$ cat config.mk
export PLATFORM = ihp-sg13g2
export DESIGN_NAME = instr_loader
export DESIGN_NICKNAME = d
export VERILOG_FILES = /design/src/rtl/instr_loader.sv
export SDC_FILE = /design/constraint.sdc
export NUM_CORES = 1
export LEC_CHECK = 0
export ABC_AREA = 1
export BUFFER_PORTS_ARGS = -buffer_cell sg13g2_buf_2
export CORE_MARGIN = 35
export CORE_UTILIZATION = 24
export CTS_CLUSTER_DIAMETER = 200
export DETAILED_ROUTE_END_ITERATION = 12
export GPL_TIMING_DRIVEN = 1
export REMOVE_ABC_BUFFERS = 1
export SYNTH_ARGS = -nofsm -noshare
export SYNTH_HDL_FRONTEND = slang
export SYNTH_SLANG_ARGS = --single-unit
$ cat constraint.sdc
create_clock -name clk -period 2.3 [get_ports clk]
set_input_delay 0.115 -clock clk [delete_from_list [all_inputs] [get_ports clk]]
set_output_delay 0.115 -clock clk [all_outputs]
set_load 0.005 [all_outputs]
$ cat src/rtl/instr_loader.sv
// Packs upsampler field sets into instruction words and writes them to instruction memory.
// Optional even-parity MSB on im_wdata when INSTR_LOADER_PARITY_EN is defined.
module instr_loader #(
  parameter int VIDWIDTH = 3,
  parameter int RFAWIDTH = 4,
  parameter int DAWIDTH  = 8,
  parameter int IAWIDTH  = 4
) (
  input  logic                clk,
  input  logic                rst,
  input  logic                start,
  input  logic                in_valid,
  output logic                in_ready,
  input  logic                lstg_f,
  input  logic                upse_f,
  input  logic [VIDWIDTH-1:0] vector_id,
  input  logic [RFAWIDTH-1:0] result_reg,
  input  logic [RFAWIDTH-1:0] error_reg,
  input  logic [DAWIDTH-1:0]  data_uptr,
  input  logic [DAWIDTH-1:0]  data_lptr,
  input  logic [DAWIDTH-1:0]  coef_ptr,
  output logic                im_we,
  output logic [IAWIDTH-1:0]  im_addr,
`ifdef INSTR_LOADER_PARITY_EN
  output logic [2+VIDWIDTH+2*RFAWIDTH+3*DAWIDTH:0]   im_wdata,
`else
  output logic [1+VIDWIDTH+2*RFAWIDTH+3*DAWIDTH:0]   im_wdata,
`endif
  output logic                done,
  output logic                err,
  output logic [IAWIDTH:0]    prog_len
);

  localparam int INSTRWIDTH = 2 + VIDWIDTH + 2*RFAWIDTH + 3*DAWIDTH;
`ifdef INSTR_LOADER_PARITY_EN
  localparam int WDW = INSTRWIDTH + 1;
`else
  localparam int WDW = INSTRWIDTH;
`endif

  typedef enum logic [1:0] {IDLE, LOAD, DONE, ERR} state_t;

  state_t             state_q, state_d;
  logic [IAWIDTH-1:0] cnt_q, cnt_d;
  logic [IAWIDTH:0]   prog_len_q, prog_len_d;
  logic               im_we_q, im_we_d;
  logic [IAWIDTH-1:0] im_addr_q, im_addr_d;
  logic [WDW-1:0]     im_wdata_q, im_wdata_d;

  logic [INSTRWIDTH-1:0] word;
  logic [WDW-1:0]        word_out;
  logic                  xfer, term, last_slot;

  assign word = {lstg_f, upse_f, vector_id, result_reg, error_reg,
                 data_uptr, data_lptr, coef_ptr};

`ifdef INSTR_LOADER_PARITY_EN
  assign word_out = {^word, word};
`else
  assign word_out = word;
`endif

  assign xfer      = (state_q == LOAD) && in_valid;
  assign term      = lstg_f && upse_f;
  assign last_slot = &cnt_q;

  always_comb begin
    state_d    = state_q;
    cnt_d      = cnt_q;
    prog_len_d = prog_len_q;
    im_we_d    = 1'b0;
    im_addr_d  = im_addr_q;
    im_wdata_d = im_wdata_q;
    case (state_q)
      IDLE, ERR: begin
        if (start) begin
          state_d    = LOAD;
          cnt_d      = '0;
          prog_len_d = '0;
        end
      end
      LOAD: begin
        if (xfer) begin
          im_we_d    = 1'b1;
          im_addr_d  = cnt_q;
          im_wdata_d = word_out;
          cnt_d      = cnt_q + 1'b1;
          prog_len_d = prog_len_q + 1'b1;
          // Terminator wins over overflow on the final slot.
          if (term)           state_d = DONE;
          else if (last_slot) state_d = ERR;
        end
      end
      DONE:    state_d = IDLE;
      default: state_d = IDLE;
    endcase
  end

  always_ff @(posedge clk) begin
    if (!rst) begin
      state_q    <= IDLE;
      cnt_q      <= '0;
      prog_len_q <= '0;
      im_we_q    <= 1'b0;
      im_addr_q  <= '0;
      im_wdata_q <= '0;
    end else begin
      state_q    <= state_d;
      cnt_q      <= cnt_d;
      prog_len_q <= prog_len_d;
      im_we_q    <= im_we_d;
      im_addr_q  <= im_addr_d;
      im_wdata_q <= im_wdata_d;
    end
  end

  assign in_ready = (state_q == LOAD);
  assign done     = (state_q == DONE);
  assign err      = (state_q == ERR);
  assign im_we    = im_we_q;
  assign im_addr  = im_addr_q;
  assign im_wdata = im_wdata_q;
  assign prog_len = prog_len_q;

endmodule

# Yosys cells after proc, flatten, opt, wreduce, memory -nomap -nowiden
# Index checks and enable logic that the tools add are counted.
[totals]
register_bits = 53
out_inout_bits = 50
word_cells = 36
[op_classes]
addsub = 2
n_eq_ne = 6
n_mux = 12
reduce_logical = 10
[ops]
columns = ["op", "n"]
rows = [
  ["$mux 5", 2],
  ["$pmux 5 s2", 1],
  ["$mux 2", 4],
  ["$mux 4", 2],
  ["$pmux 4 s2", 1],
  ["$pmux 2 s3", 1],
  ["$reduce_and 3->1", 2],
  ["$add 5x1->5 const B", 1],
  ["$add 4x1->4 const B", 1],
  ["$eq 2x2->1 const B", 2],
  ["$reduce_and 2->1", 2],
  ["$reduce_and 4->1", 1],
  ["$ne 3x1->1 const B", 1],
  ["$eq 2x1->1 const B", 1],
  ["$logic_and 1x1->1", 2],
  ["$logic_not 2->1", 1],
  ["$ne 2x1->1 const B", 1],
  ["$ne 2x2->1 const B", 1],
  ["$reduce_bool 2->1", 1],
  ["$reduce_or 2->1", 1],
  ["$mux 1", 1],
]

# Logic depth before layout (Yosys ltp)
# Gate-level depths: netlist of the first run.
[depth]
depth_word = 5
ltp_mapped = 8
ltp_nobuf = 8

# Least setup slack after synthesis of the first run
# OpenSTA, ideal clock, no wires.
[synth_timing]
path_kind = "reg-to-reg"
start = "register state_q[0]"
end = "register prog_len_q[2], in the netlist prog_len[2]"
arrival_ns = 0.690
required_ns = 2.176
slack_ns = 1.486
path_stages_with_launch = 7
period_less_slack_ns = 0.814
cell_sequence = "dfrbpq_1 -> nand3_1 -> buf_4 -> a21oi_2 -> buf_8 -> nand2_2 -> a21oi_2"
[synth_via]
elab_chain_cells = 4
[synth_rtl]
columns = ["item", "line_no", "source"]
rows = [
  ["from (decl)", "43", "state_t state_q, state_d;"],
  ["from (signal assigned)", "108", "state_q <= state_d;"],
  ["$eq 2x2->1 (tied with other cells)", "74", "case (state_q)"],
  ["$reduce_or 2->1 / $logic_and 1x1->1 (equally long branches)", "74, 63", ""],
  ["$ne 2x2->1 (no line) (tied with other cells)", "-", ""],
  ["$reduce_and 3->1 (no line)", "-", ""],
  ["to (signal assigned)", "110", "prog_len_q <= prog_len_d;"],
  ["to (decl)", "45", "logic [IAWIDTH:0] prog_len_q, prog_len_d;"],
]
# Parallel ways exist; a longest one is shown, timed or not.
# A chain may end at the register's enable or synchronous reset.

# Final worst setup path of the first run
[layout_timing]
start = "register state_q[0]"
end = "register im_wdata_q[0], in the netlist im_wdata[0]"
[layout_via]
elab_chain_cells = 3
[layout_rtl]
columns = ["item", "line_no", "source"]
rows = [
  ["$eq 2x1->1 (*)", "63, 74", ""],
  ["$logic_and 1x1->1", "63", "assign xfer = (state_q == LOAD) && in_valid;"],
  ["$reduce_and 2->1 (no line) (*)", "-", ""],
  ["to (signal assigned)", "113", "im_wdata_q <= im_wdata_d;"],
  ["to (decl)", "48", "logic [WDW-1:0] im_wdata_q, im_wdata_d;"],
]
# Every way passes the cells marked *; elsewhere a longest branch is shown, timed or not.

==> reports/results.tsv, run 1 <==
metric	value	unit
status	finished clean	
initial antenna violation count	0	
Hold WS	0.0813	ns
Psw	0.484	mW
DRT Pass-1 Iters	4	
final WL	10600	um
Worst setup EP type	flip-flop	
Pwr Density	396	mW/mm^2
critical path capture point	im_wdata[0]$_SDFFE_PN0P_	
drt initial violations	111	
worst min path class	in2reg	
GRT Total Usage	3.45	%
critical path type	reg2reg	
Clk network pwr share	15.7	%
Combinational Power Share	18.1	%
root buffer cell	buf_4	
Routed WL per cell	25.2	um
Pwr Total	2.24	mW
Final Util	32.8	%
post-synthesis sequential area ratio	59.5	%
vias post-DR	1995	
antenna cells	0	
Yosys reg bits	53	
count of cell types in the netlist	21	
Starting Density	25.3	%
Max Root-Sink Buffers	2	
maxcap violations	0	
startpoint types	flip-flop	
worst skew pair latency	0.23	ns
# fillers	1179	
Main synth FF type	dfrbpq_1	
CTS Buf Count	9	
# Taps	0	
share of layout cells above drive strength 1	26.1	%
crit path time final	1.41	ns
setup ws final	0.889	ns
R2R setup slack	0.89	ns
PortBufs	90	
RSZ-0062 raised after global routing	no	
area of the multi-input gates	0.00127	mm^2
CP required	2.41	ns
area grow syn2layout	29.6	%
# DRC	0	
pre-CTS setup slack	0.881	ns
Synth Cell Area	0.00436	mm^2
endpoints failing hold	0	
largest net degree at the start of global routing	9	
fmax	709	MHz
leakage power	743	nW
max-slew violations	0	
syn avg cell area	16.7	um^2
Setup crit start	state_q[0]$_SDFFE_PN0P_	
sequential power share	66.2	%
sw frac	21.6	%
Die Span X	205	um
Rel. slew slack	88.6	%
row count	34	
Post-Syn Instances	262	
clk slew on worst S/H paths	0.05	ns
Die ar.	0.0420	mm^2
Yosys warning count	1	
Die Y-Extent	205	um
core area	0.0173	mm^2
H-Tree Depth	3	
FF-to-FF path depth	7	
TritonCTS clock tree	done	
Internal	1.75	mW
Final #Nets	462	
R2R Path Start	state_q[0]$_SDFFE_PN0P_	
first-pass GRT wire length	15600	um
Top Ports	91	
max-fanout violation count	0	
post-route ant nets	0	
clock sink count	53	
worst-path fanout max	8	
post-DR vias/cell	4.73	
Arr. time, crit path	1.52	ns
setup bufs post-CTS	0	
vias in the first global route	2197	
Clock Skews	0.00646	ns
GP Congestion	0.542	
period utilisation layout	61.3	%
final setup fails	0	
Hold Buf Count CTS	0	
Peak VDD IR	2330	uV
Critical R2R Capture	im_wdata[0]$_SDFFE_PN0P_	
Slew @ Worst Pin	0.287	ns
FF+latch area	0.00260	mm^2
DP HPWL	8980	um
post-CTS sizing	0	
grt ovf	0	
[power groups by stage]
stage	combinational, mW	clock, mW	sequential, mW
after CTS	0.418	0.381	1.48
after global routing	0.470	0.413	1.49
after detailed placement	0.417	0	1.50
after global placement	0.409	0	1.50
after floorplan	0.199	0	1.50
final	0.405	0.351	1.48
[metal layers]
metal / global-route usage, % / vias up / wire length (um)
Metal2: 8.06 / 838 / 5630
Metal4: 0 / 0 / 51
Metal5: 0 / - / 0
Metal1: - / 1145 / -
Metal3: 5.93 / 12 / 4940
[Yosys cell counts, types with 3 or more instances]
| cell | instances | share of area [%] |
|---|---|---|
| nand2_1 | 16 | 2.7 |
| buf_2 | 6 | 1.2 |
| inv_1 | 50 | 6.2 |
| dfrbpq_1 | 53 | 60 |
| nand3_1 | 5 | 1.0 |
| o21ai_1 | 46 | 9.6 |
| nor2b_1 | 3 | 0.62 |
| buf_1 | 4 | 0.67 |
| a21oi_2 | 3 | 1.0 |
| nor2_1 | 9 | 1.5 |
| buf_8 | 4 | 2.2 |
| a21oi_1 | 48 | 10 |
| nand2_2 | 4 | 1.0 |
[final cells by class]
class | count | area share (%)
Clock buffer | 9 | 2.31
Clock inverter | 3 | 0.289
Inverter | 51 | 5.00
Multi-Input combinational cell | 141 | 22.5
Sequential cell | 53 | 45.9
Tie cell | 53 | 6.80
Timing Repair Buffer | 112 | 17.3
[cells by family (layout without fill, tap and decap cells)]
| kind of cell | Yosys count | count (layout) | share of synthesized area, % |
|---|---|---|---|
| AND/OR/NAND/NOR | 43 | 43 | 8.23 |
| flip-flops | 53 | 53 | 59.5 |
| XOR/XNOR | 1 | 1 | 0.333 |
| buffers and inverters | 67 | 175 | 11.2 |
| other | 1 | 53 | 0.166 |
| AO/OA/AOI/OAI | 97 | 97 | 20.5 |
[cell usage in the layout, fill, tap and decap left out]
| master | synthesis | final |
|---|---|---|
| buf_2 | 6 | 90 |
| inv_1 | 50 | 53 |
| dfrbpq_1 | 53 | 53 |
| tiehi | 1 | 53 |
| a21oi_1 | 48 | 48 |
| o21ai_1 | 46 | 46 |
| buf_1 | 4 | 22 |
| nand2_1 | 16 | 16 |
| nor2_1 | 9 | 9 |
| buf_4 | 2 | 9 |
| nand3_1 | 5 | 5 |
| nand2_2 | 4 | 4 |
| a21oi_2 | 3 | 3 |
| nor2b_1 | 3 | 3 |
| nor2_2 | 2 | 2 |
| nor3_1 | 2 | 2 |
| inv_4 | 1 | 1 |
| nor2b_2 | 1 | 1 |
| nand2b_1 | 1 | 1 |
| xor2_1 | 1 | 1 |
[per-stage QoR]
stage	cells	TNS (ns)	area (um^2)
CTS	422	0	5660
floorplan	298	-10.65	4530
finish	422	0	5660
detailed placement	410	0	5510
global route	422	0	5660
global placement	410	0	5510
[critical path, stage by stage (launching register included)]
cell	delay (ns)
dfrbpq_1	0.24
nand3_1	0.28
buf_1	0.18
buf_1	0.13
buf_1	0.13
buf_1	0.15
o21ai_1	0.11
a21oi_1	0.05
[registers in the layout (all words and copies together), names as in the netlist]
| signal | flops |
|---|---|
| cnt_q | 4 |
| im_addr | 4 |
| im_wdata | 37 |
| im_we | 1 |
| prog_len | 5 |
| state_q | 2 |
[how the worst min path moves through the flow]
| stage | from | to | slack, ns | cells after the start |
|---|---|---|---|---|
| after floorplan | rst | cnt_q[1]$_SDFFE_PN0P_ | 0.20 | 2 |
| after CTS | result_reg[2] | im_wdata[30]$_SDFFE_PN0P_ | 0.06 | 3 |
| after global routing | coef_ptr[5] | im_wdata[5]$_SDFFE_PN0P_ | 0.05 | 3 |
| after global placement | im_wdata[13]$_SDFFE_PN0P_ | im_wdata[13]$_SDFFE_PN0P_ | 0.27 | 2 |
| after detailed placement | im_wdata[7]$_SDFFE_PN0P_ | im_wdata[7]$_SDFFE_PN0P_ | 0.28 | 2 |
| final | coef_ptr[5] | im_wdata[5]$_SDFFE_PN0P_ | 0.08 | 3 |
Power figures use the tool's default switching activity.
==> run 2: changes to the inputs <==
--- a/config.mk
+++ b/config.mk
@@ -5,7 +5,7 @@
 export SDC_FILE = /design/constraint.sdc
 export NUM_CORES = 1
 export LEC_CHECK = 0
-export ABC_AREA = 1
+export ABC_AREA = 0
 export BUFFER_PORTS_ARGS = -buffer_cell sg13g2_buf_2
 export CORE_MARGIN = 35
 export CORE_UTILIZATION = 24
==> constraint.sdc (replaced) <==
create_clock -name clk -period 1.3 [get_ports clk]
set_input_delay 0.065 -clock clk [delete_from_list [all_inputs] [get_ports clk]]
set_output_delay 0.065 -clock clk [all_outputs]
set_load 0.005 [all_outputs]
==> reports/results.tsv, run 2 <==
metric	value	unit	change
critical path type	reg2reg		
Psw	0.588	mW	+21%
area grow syn2layout	28.0	%	
status	finished clean		
Pwr Total	3.50	mW	+56%
post-synthesis compound-gate area fraction	16.0	%	-4.5 points
worst skew pair latency	0.18	ns	-0.05 ns
endpoints failing hold	0		unchanged
antenna cells	0		unchanged
Slew @ Worst Pin	0.265	ns	-0.0213 ns
crit path time final	1.15	ns	-0.262 ns
GRT Total Usage	3.47	%	+0.021 points
post-synthesis mux area share	0.375	%	+0.38 points
# Taps	0		unchanged
share of layout cells above drive strength 1	46.6	%	+20 points
largest area contributor in the netlist	dfrbpq_1		
Yosys warning count	1		unchanged
hold endpoint	im_wdata[32]$_SDFFE_PN0P_		
row count	36		+5.9%
sw frac	16.8	%	-4.8 points
setup bufs post-CTS	0		unchanged
clk slew on worst S/H paths	0.03	ns	-0.02 ns
worst-path fanout max	8		unchanged
period utilisation layout	88.4	%	+27 points
TritonCTS clock tree	done		
Yosys reg bits	53		unchanged
Pwr Density	565	mW/mm^2	+43%
Peak VDD IR	17000	uV	+630%
most frequent cells in the layout	buf_2 (96), dfrbpq_1 (53), tiehi (53)		
R2R setup slack	0.15	ns	-0.74 ns
initial antenna violation count	0		unchanged
leakage power	840	nW	+13%
startpoint types	flip-flop		
Top Ports	91		unchanged
hold path startpoint	vector_id[0]		
post-route ant nets	0		unchanged
Post-Syn Instances	255		-2.7%
post-route cell area	0.00619	mm^2	+9.4%
main combinational cell family by area after synthesis	simple AND/OR/NAND/NOR gates		
syn avg cell area	19.0	um^2	+14%
CTS Buf Count	9		unchanged
Area contributors post-synth	dfrbpq_1 (54%), a21oi_2 (12%), nand2_2 (9.0%), nand2_1 (6.6%), buf_16 (4.7%)		
vias in the first global route	2337		+6.4%
xor/xnor share of the synthesized area	0	%	-0.33 points
Final #Nets	461		-0.22%
H-Tree Depth	3		unchanged
area of the multi-input gates	0.00184	mm^2	+45%
Worst Hold Path Cells	3		unchanged
post-DR vias/cell	4.96		+4.9%
Critical R2R Capture	im_wdata[20]$_SDFFE_PN0P_		
R2R Path Start	state_q[0]$_SDFFE_PN0P_		
Die Y-Extent	212	um	+3.5%
post-CTS sizing	0		unchanged
maxcap violations	0		unchanged
Combinational Power Share	8.1	%	-10 points
DP HPWL	9630	um	+7.3%
Internal	2.91	mW	+66%
root buffer cell	buf_8		
final setup fails	0		unchanged
RSZ-0062 raised after global routing	no		
count of cell types in the netlist	27		+29%
PortBufs	90		unchanged
Hold Buf Count CTS	0		unchanged
final WL	11500	um	+8.5%
DP Area	0.00596	mm^2	+8.2%
Die ar.	0.0449	mm^2	+7.1%
setup_tns	0	ns	unchanged
# fillers	1300		+10%
FF-to-FF path depth	6		-1
Arr. time, crit path	1.20	ns	-0.32 ns
worst min path class	in2reg		
largest net degree at the start of global routing	9		unchanged
max-slew violations	0		unchanged
Starting Density	25.1	%	-0.16 points
most common cell after layout, fill and taps aside	buf_2		
top cell type's share of synthesized area	53.7	%	-5.8 points
Max Root-Sink Buffers	2		unchanged
CP required	1.36	ns	-1.05 ns
Routed WL per cell	27.4	um	+8.8%
core area	0.0193	mm^2	+12%
Hold WS	0.0499	ns	-0.0314 ns
sequential power share	65.6	%	-0.6 points
# placed instances	409		-0.24%
vias post-DR	2088		+4.7%
post-synthesis sequential area ratio	53.7	%	-5.8 points
Worst setup EP type	flip-flop		
Finished Layout Cells	421		-0.24%
Synth Cell Area	0.00484	mm^2	+11%
DRT Pass-1 Iters	4		unchanged
simple-gate portion of the synthesized area	21.6	%	+13 points
top-count cell post-synth	dfrbpq_1		
clock sink count	53		unchanged
Clock Skews	0.00165	ns	-0.00481 ns
Clk network pwr share	26.4	%	+11 points
drt initial violations	69		-38%
number of flip-flops in the largest register	37		unchanged
Rel. slew slack	89.4	%	+0.85 points
max-fanout violation count	0		unchanged
first-pass GRT wire length	16900	um	+8.7%
grt ovf	0		unchanged
# DRC	0		unchanged
Main synth FF type	dfrbpq_1		
fmax	870	MHz	+23%
Die Span X	212	um	+3.5%
top post-synthesis cells by count	dfrbpq_1 (53), nand2_1 (44), a21oi_2 (40), nand2_2 (40), nor2_1 (13)		
FF+latch area	0.00260	mm^2	unchanged
GP Congestion	0.526		-3.0%
run 2: cell count changes in the layout (fill, tap and decap cells not counted), moves of 28 or more:
| cell | previous run | this run |
|---|---|---|
| o21ai_1 | 46 | 7 |
| inv_1 | 53 | 7 |
| a21oi_2 | 3 | 40 |
| a21oi_1 | 48 | 12 |
| nand2_1 | 16 | 44 |
| nand2_2 | 4 | 40 |
run 2: cell families after synthesis:
family	after synthesis
other	1
AND/OR/NAND/NOR	115
AO/OA/AOI/OAI	61
multiplexers	1
flip-flops	53
buffers and inverters	24
run 2: routing by layer:
metal	track usage [%]	wire, um	vias up
Metal5	0	2	-
Metal2	8.56	6380	910
Metal3	5.61	5070	17
Metal1	-	-	1159
Metal4	0	74	2
run 2: how the worst max path moves through the flow:
stage / start / to / slack [ns] / cells after the start
after floorplan: state_q[0]$_SDFFE_PN0P_ / prog_len[4]$_SDFFE_PN0P_ / -0.37 / 4
after global placement: state_q[0]$_SDFFE_PN0P_ / im_wdata[24]$_SDFFE_PN0P_ / 0.20 / 6
after detailed placement: state_q[0]$_SDFFE_PN0P_ / im_wdata[24]$_SDFFE_PN0P_ / 0.13 / 6
after CTS: state_q[0]$_SDFFE_PN0P_ / im_wdata[24]$_SDFFE_PN0P_ / 0.12 / 6
after global routing: state_q[0]$_SDFFE_PN0P_ / im_wdata[24]$_SDFFE_PN0P_ / 0.04 / 6
final: state_q[0]$_SDFFE_PN0P_ / im_wdata[20]$_SDFFE_PN0P_ / 0.15 / 6
run 2: power by group through the flow:
stage	Sequential (mW)	Clock (mW)	Combinational [mW]
detailed placement	2.31	0	0.287
global placement	2.31	0	0.281
global route	2.29	1.02	0.319
floorplan	2.31	0	0.129
CTS	2.29	0.969	0.289
finish	2.29	0.922	0.283
run 2: per-stage QoR:
step	setup WS, ns	utilization, %
2_1_floorplan	-0.371	-
3_3_place_gp	0.203	30.9
3_5_place_dp	0.129	30.9
4_1_cts	0.119	32.1
5_1_grt	0.0401	32.1
6_report	0.151	32.1
run 2: worst max-delay path: stages, from the launching register on:
cell and delay, ns:
dfrbpq_1 0.26, nand2b_2 0.12, inv_2 0.04, and2_2 0.17
buf_1 0.27, nand2_2 0.10, a21oi_2 0.06
run 2: area by class of cell:
class	instances	share of cell area (%)
Sequential cell	53	41.9
Tie cell	53	6.21
Clock buffer	9	3.43
Timing Repair Buffer	120	17.8
Multi-Input combinational cell	177	29.7
Clock inverter	3	0.264
Inverter	6	0.586
==> run 3: changes to the inputs <==
--- a/config.mk
+++ b/config.mk
@@ -5,13 +5,14 @@
 export SDC_FILE = /design/constraint.sdc
 export NUM_CORES = 1
 export LEC_CHECK = 0
-export ABC_AREA = 0
+export ABC_AREA = 1
 export BUFFER_PORTS_ARGS = -buffer_cell sg13g2_buf_2
 export CORE_MARGIN = 35
-export CORE_UTILIZATION = 24
+export CORE_UTILIZATION = 42
 export CTS_CLUSTER_DIAMETER = 200
 export DETAILED_ROUTE_END_ITERATION = 12
 export GPL_TIMING_DRIVEN = 1
+export PLACE_DENSITY = 0.69
 export REMOVE_ABC_BUFFERS = 1
 export SYNTH_ARGS = -nofsm -noshare
 export SYNTH_HDL_FRONTEND = slang
==> reports/results.tsv, run 3 (synthesized netlist as in run 1, its figures left out) <==
metric	value	unit	change
Max Root-Sink Buffers	2		unchanged
grt ovf	0		unchanged
RSZ-0062 raised after global routing	no		
Top Ports	91		unchanged
PortBufs	90		unchanged
most frequent cells in the layout	buf_2 (91), inv_1 (53), dfrbpq_1 (53), tiehi (53), a21oi_1 (48)		
worst-path fanout max	8		unchanged
period utilisation layout	86.4	%	-2.0 points
GP Congestion	0.557		+5.8%
Arr. time, crit path	1.24	ns	+0.04 ns
worst min path class	in2reg		
most common cell after layout, fill and taps aside	buf_2		
Die Y-Extent	172	um	-19%
Hold WS	0.0296	ns	-0.0203 ns
critical path type	reg2reg		
leakage power	292	nW	-65%
Starting Density	43.6	%	+19 points
CTS Buf Count	9		unchanged
antenna cells	0		unchanged
share of layout cells above drive strength 1	26.2	%	-20 points
worst skew pair latency	0.24	ns	+0.06 ns
root buffer cell	buf_4		
Rel. slew slack	92.1	%	+2.7 points
Final #Nets	463		+0.43%
pre-CTS setup slack	0.186	ns	+0.0567 ns
highest-delay cell along the critical path	dfrbpq_1		
area grow syn2layout	29.9	%	
# Taps	0		unchanged
Die Span X	172	um	-19%
TritonCTS clock tree	done		
final setup fails	0		unchanged
DRT Pass-1 Iters	4		unchanged
fmax	890	MHz	+2.3%
setup ws final	0.177	ns	+0.0259 ns
first-pass GRT wire length	14700	um	-13%
vias in the first global route	2208		-5.5%
crit path time final	1.12	ns	-0.0259 ns
vias post-DR	2001		-4.2%
Slew @ Worst Pin	0.199	ns	-0.0668 ns
post-DR vias/cell	4.73		-4.6%
drt initial violations	50		-28%
core area	0.0100	mm^2	-48%
status	finished clean		
CP cell instances	nand3_1 > a21oi_2 > buf_1 > a21oi_1 > nor2_1		
R2R setup slack	0.18	ns	+0.03 ns
Final Util	56.7	%	+25 points
post-CTS sizing	0		unchanged
final WL	10000	um	-13%
Clock Skews	0.00551	ns	+0.00386 ns
CP required	1.41	ns	+0.05 ns
row count	26		-28%
DP Area	0.00552	mm^2	-7.4%
GRT Total Usage	4.63	%	+1.2 points
Pwr Density	696	mW/mm^2	+23%
post-route ant nets	0		unchanged
setup bufs post-CTS	0		unchanged
startpoint types	flip-flop		
Die ar.	0.0296	mm^2	-34%
maxcap violations	0		unchanged
H-Tree Depth	3		unchanged
setup_tns	0	ns	unchanged
DP HPWL	8500	um	-12%
number of flip-flops in the largest register	37		unchanged
# fillers	598		-54%
Peak VDD IR	7910	uV	-54%
initial antenna violation count	0		unchanged
Pwr Total	3.94	mW	+13%
# DRC	0		unchanged
Finished Layout Cells	423		+0.48%
CP peak stage delay	0.25	ns	-0.02 ns
post-route cell area	0.00567	mm^2	-8.5%
Routed WL per cell	23.7	um	-13%
clock sink count	53		unchanged
clk slew on worst S/H paths	0.05	ns	+0.02 ns
Worst setup EP type	flip-flop		
largest net degree at the start of global routing	9		unchanged
max-fanout violation count	0		unchanged
Hold Buf Count CTS	0		unchanged
max-slew violations	0		unchanged
# placed instances	411		+0.49%
endpoints failing hold	0		unchanged
==> run 3: cell type report <==
| cell class | count | area, um^2 | area share [%] |
|---|---|---|---|
| repair buffers | 113 | 985 | 17.4 |
| clock inverters | 3 | 16.3 | 0.288 |
| inverters | 51 | 283 | 5.00 |
| tie cells | 53 | 385 | 6.79 |
| multi-input cells | 141 | 1270 | 22.4 |
| clock buffers | 9 | 131 | 2.31 |
| flip-flops and latches | 53 | 2600 | 45.8 |
==> run 3: critical path, delay by kind of cell (launching register included) <==
| kind | cells | cell delay, ns |
|---|---|---|
| AO/OA/AOI/OAI | 2 | 0.31 |
| AND/OR/NAND/NOR | 2 | 0.28 |
| flip-flops | 1 | 0.25 |
| buffers and inverters | 1 | 0.16 |
==> run 3: layer usage <==
layer | global-route usage (%) | wire length [um] | part of all wire [%]
Metal5 | 0 | 0 | 0
Metal4 | 0 | 32 | 0.32
Metal3 | 8.14 | 5020 | 50
Metal2 | 10.6 | 4970 | 50
==> run 3: path summary, 6_finish.rpt <==
check,startpoint,endpoint,cells after the start
worst max-delay path,state_q[0]$_SDFFE_PN0P_,prog_len[1]$_SDFFE_PN0P_,5
worst min-delay path,data_lptr[3],im_wdata[11]$_SDFFE_PN0P_,3
worst max register to register,state_q[0]$_SDFFE_PN0P_,prog_len[1]$_SDFFE_PN0P_,5
worst min register to register,im_wdata[8]$_SDFFE_PN0P_,im_wdata[8]$_SDFFE_PN0P_,2
==> run 3: where the power goes <==
part	switching (mW)	total [mW]	internal [mW]
sequential	0.0846	2.62	2.54
combinational	0.407	0.708	0.301
clock	0.348	0.611	0.262
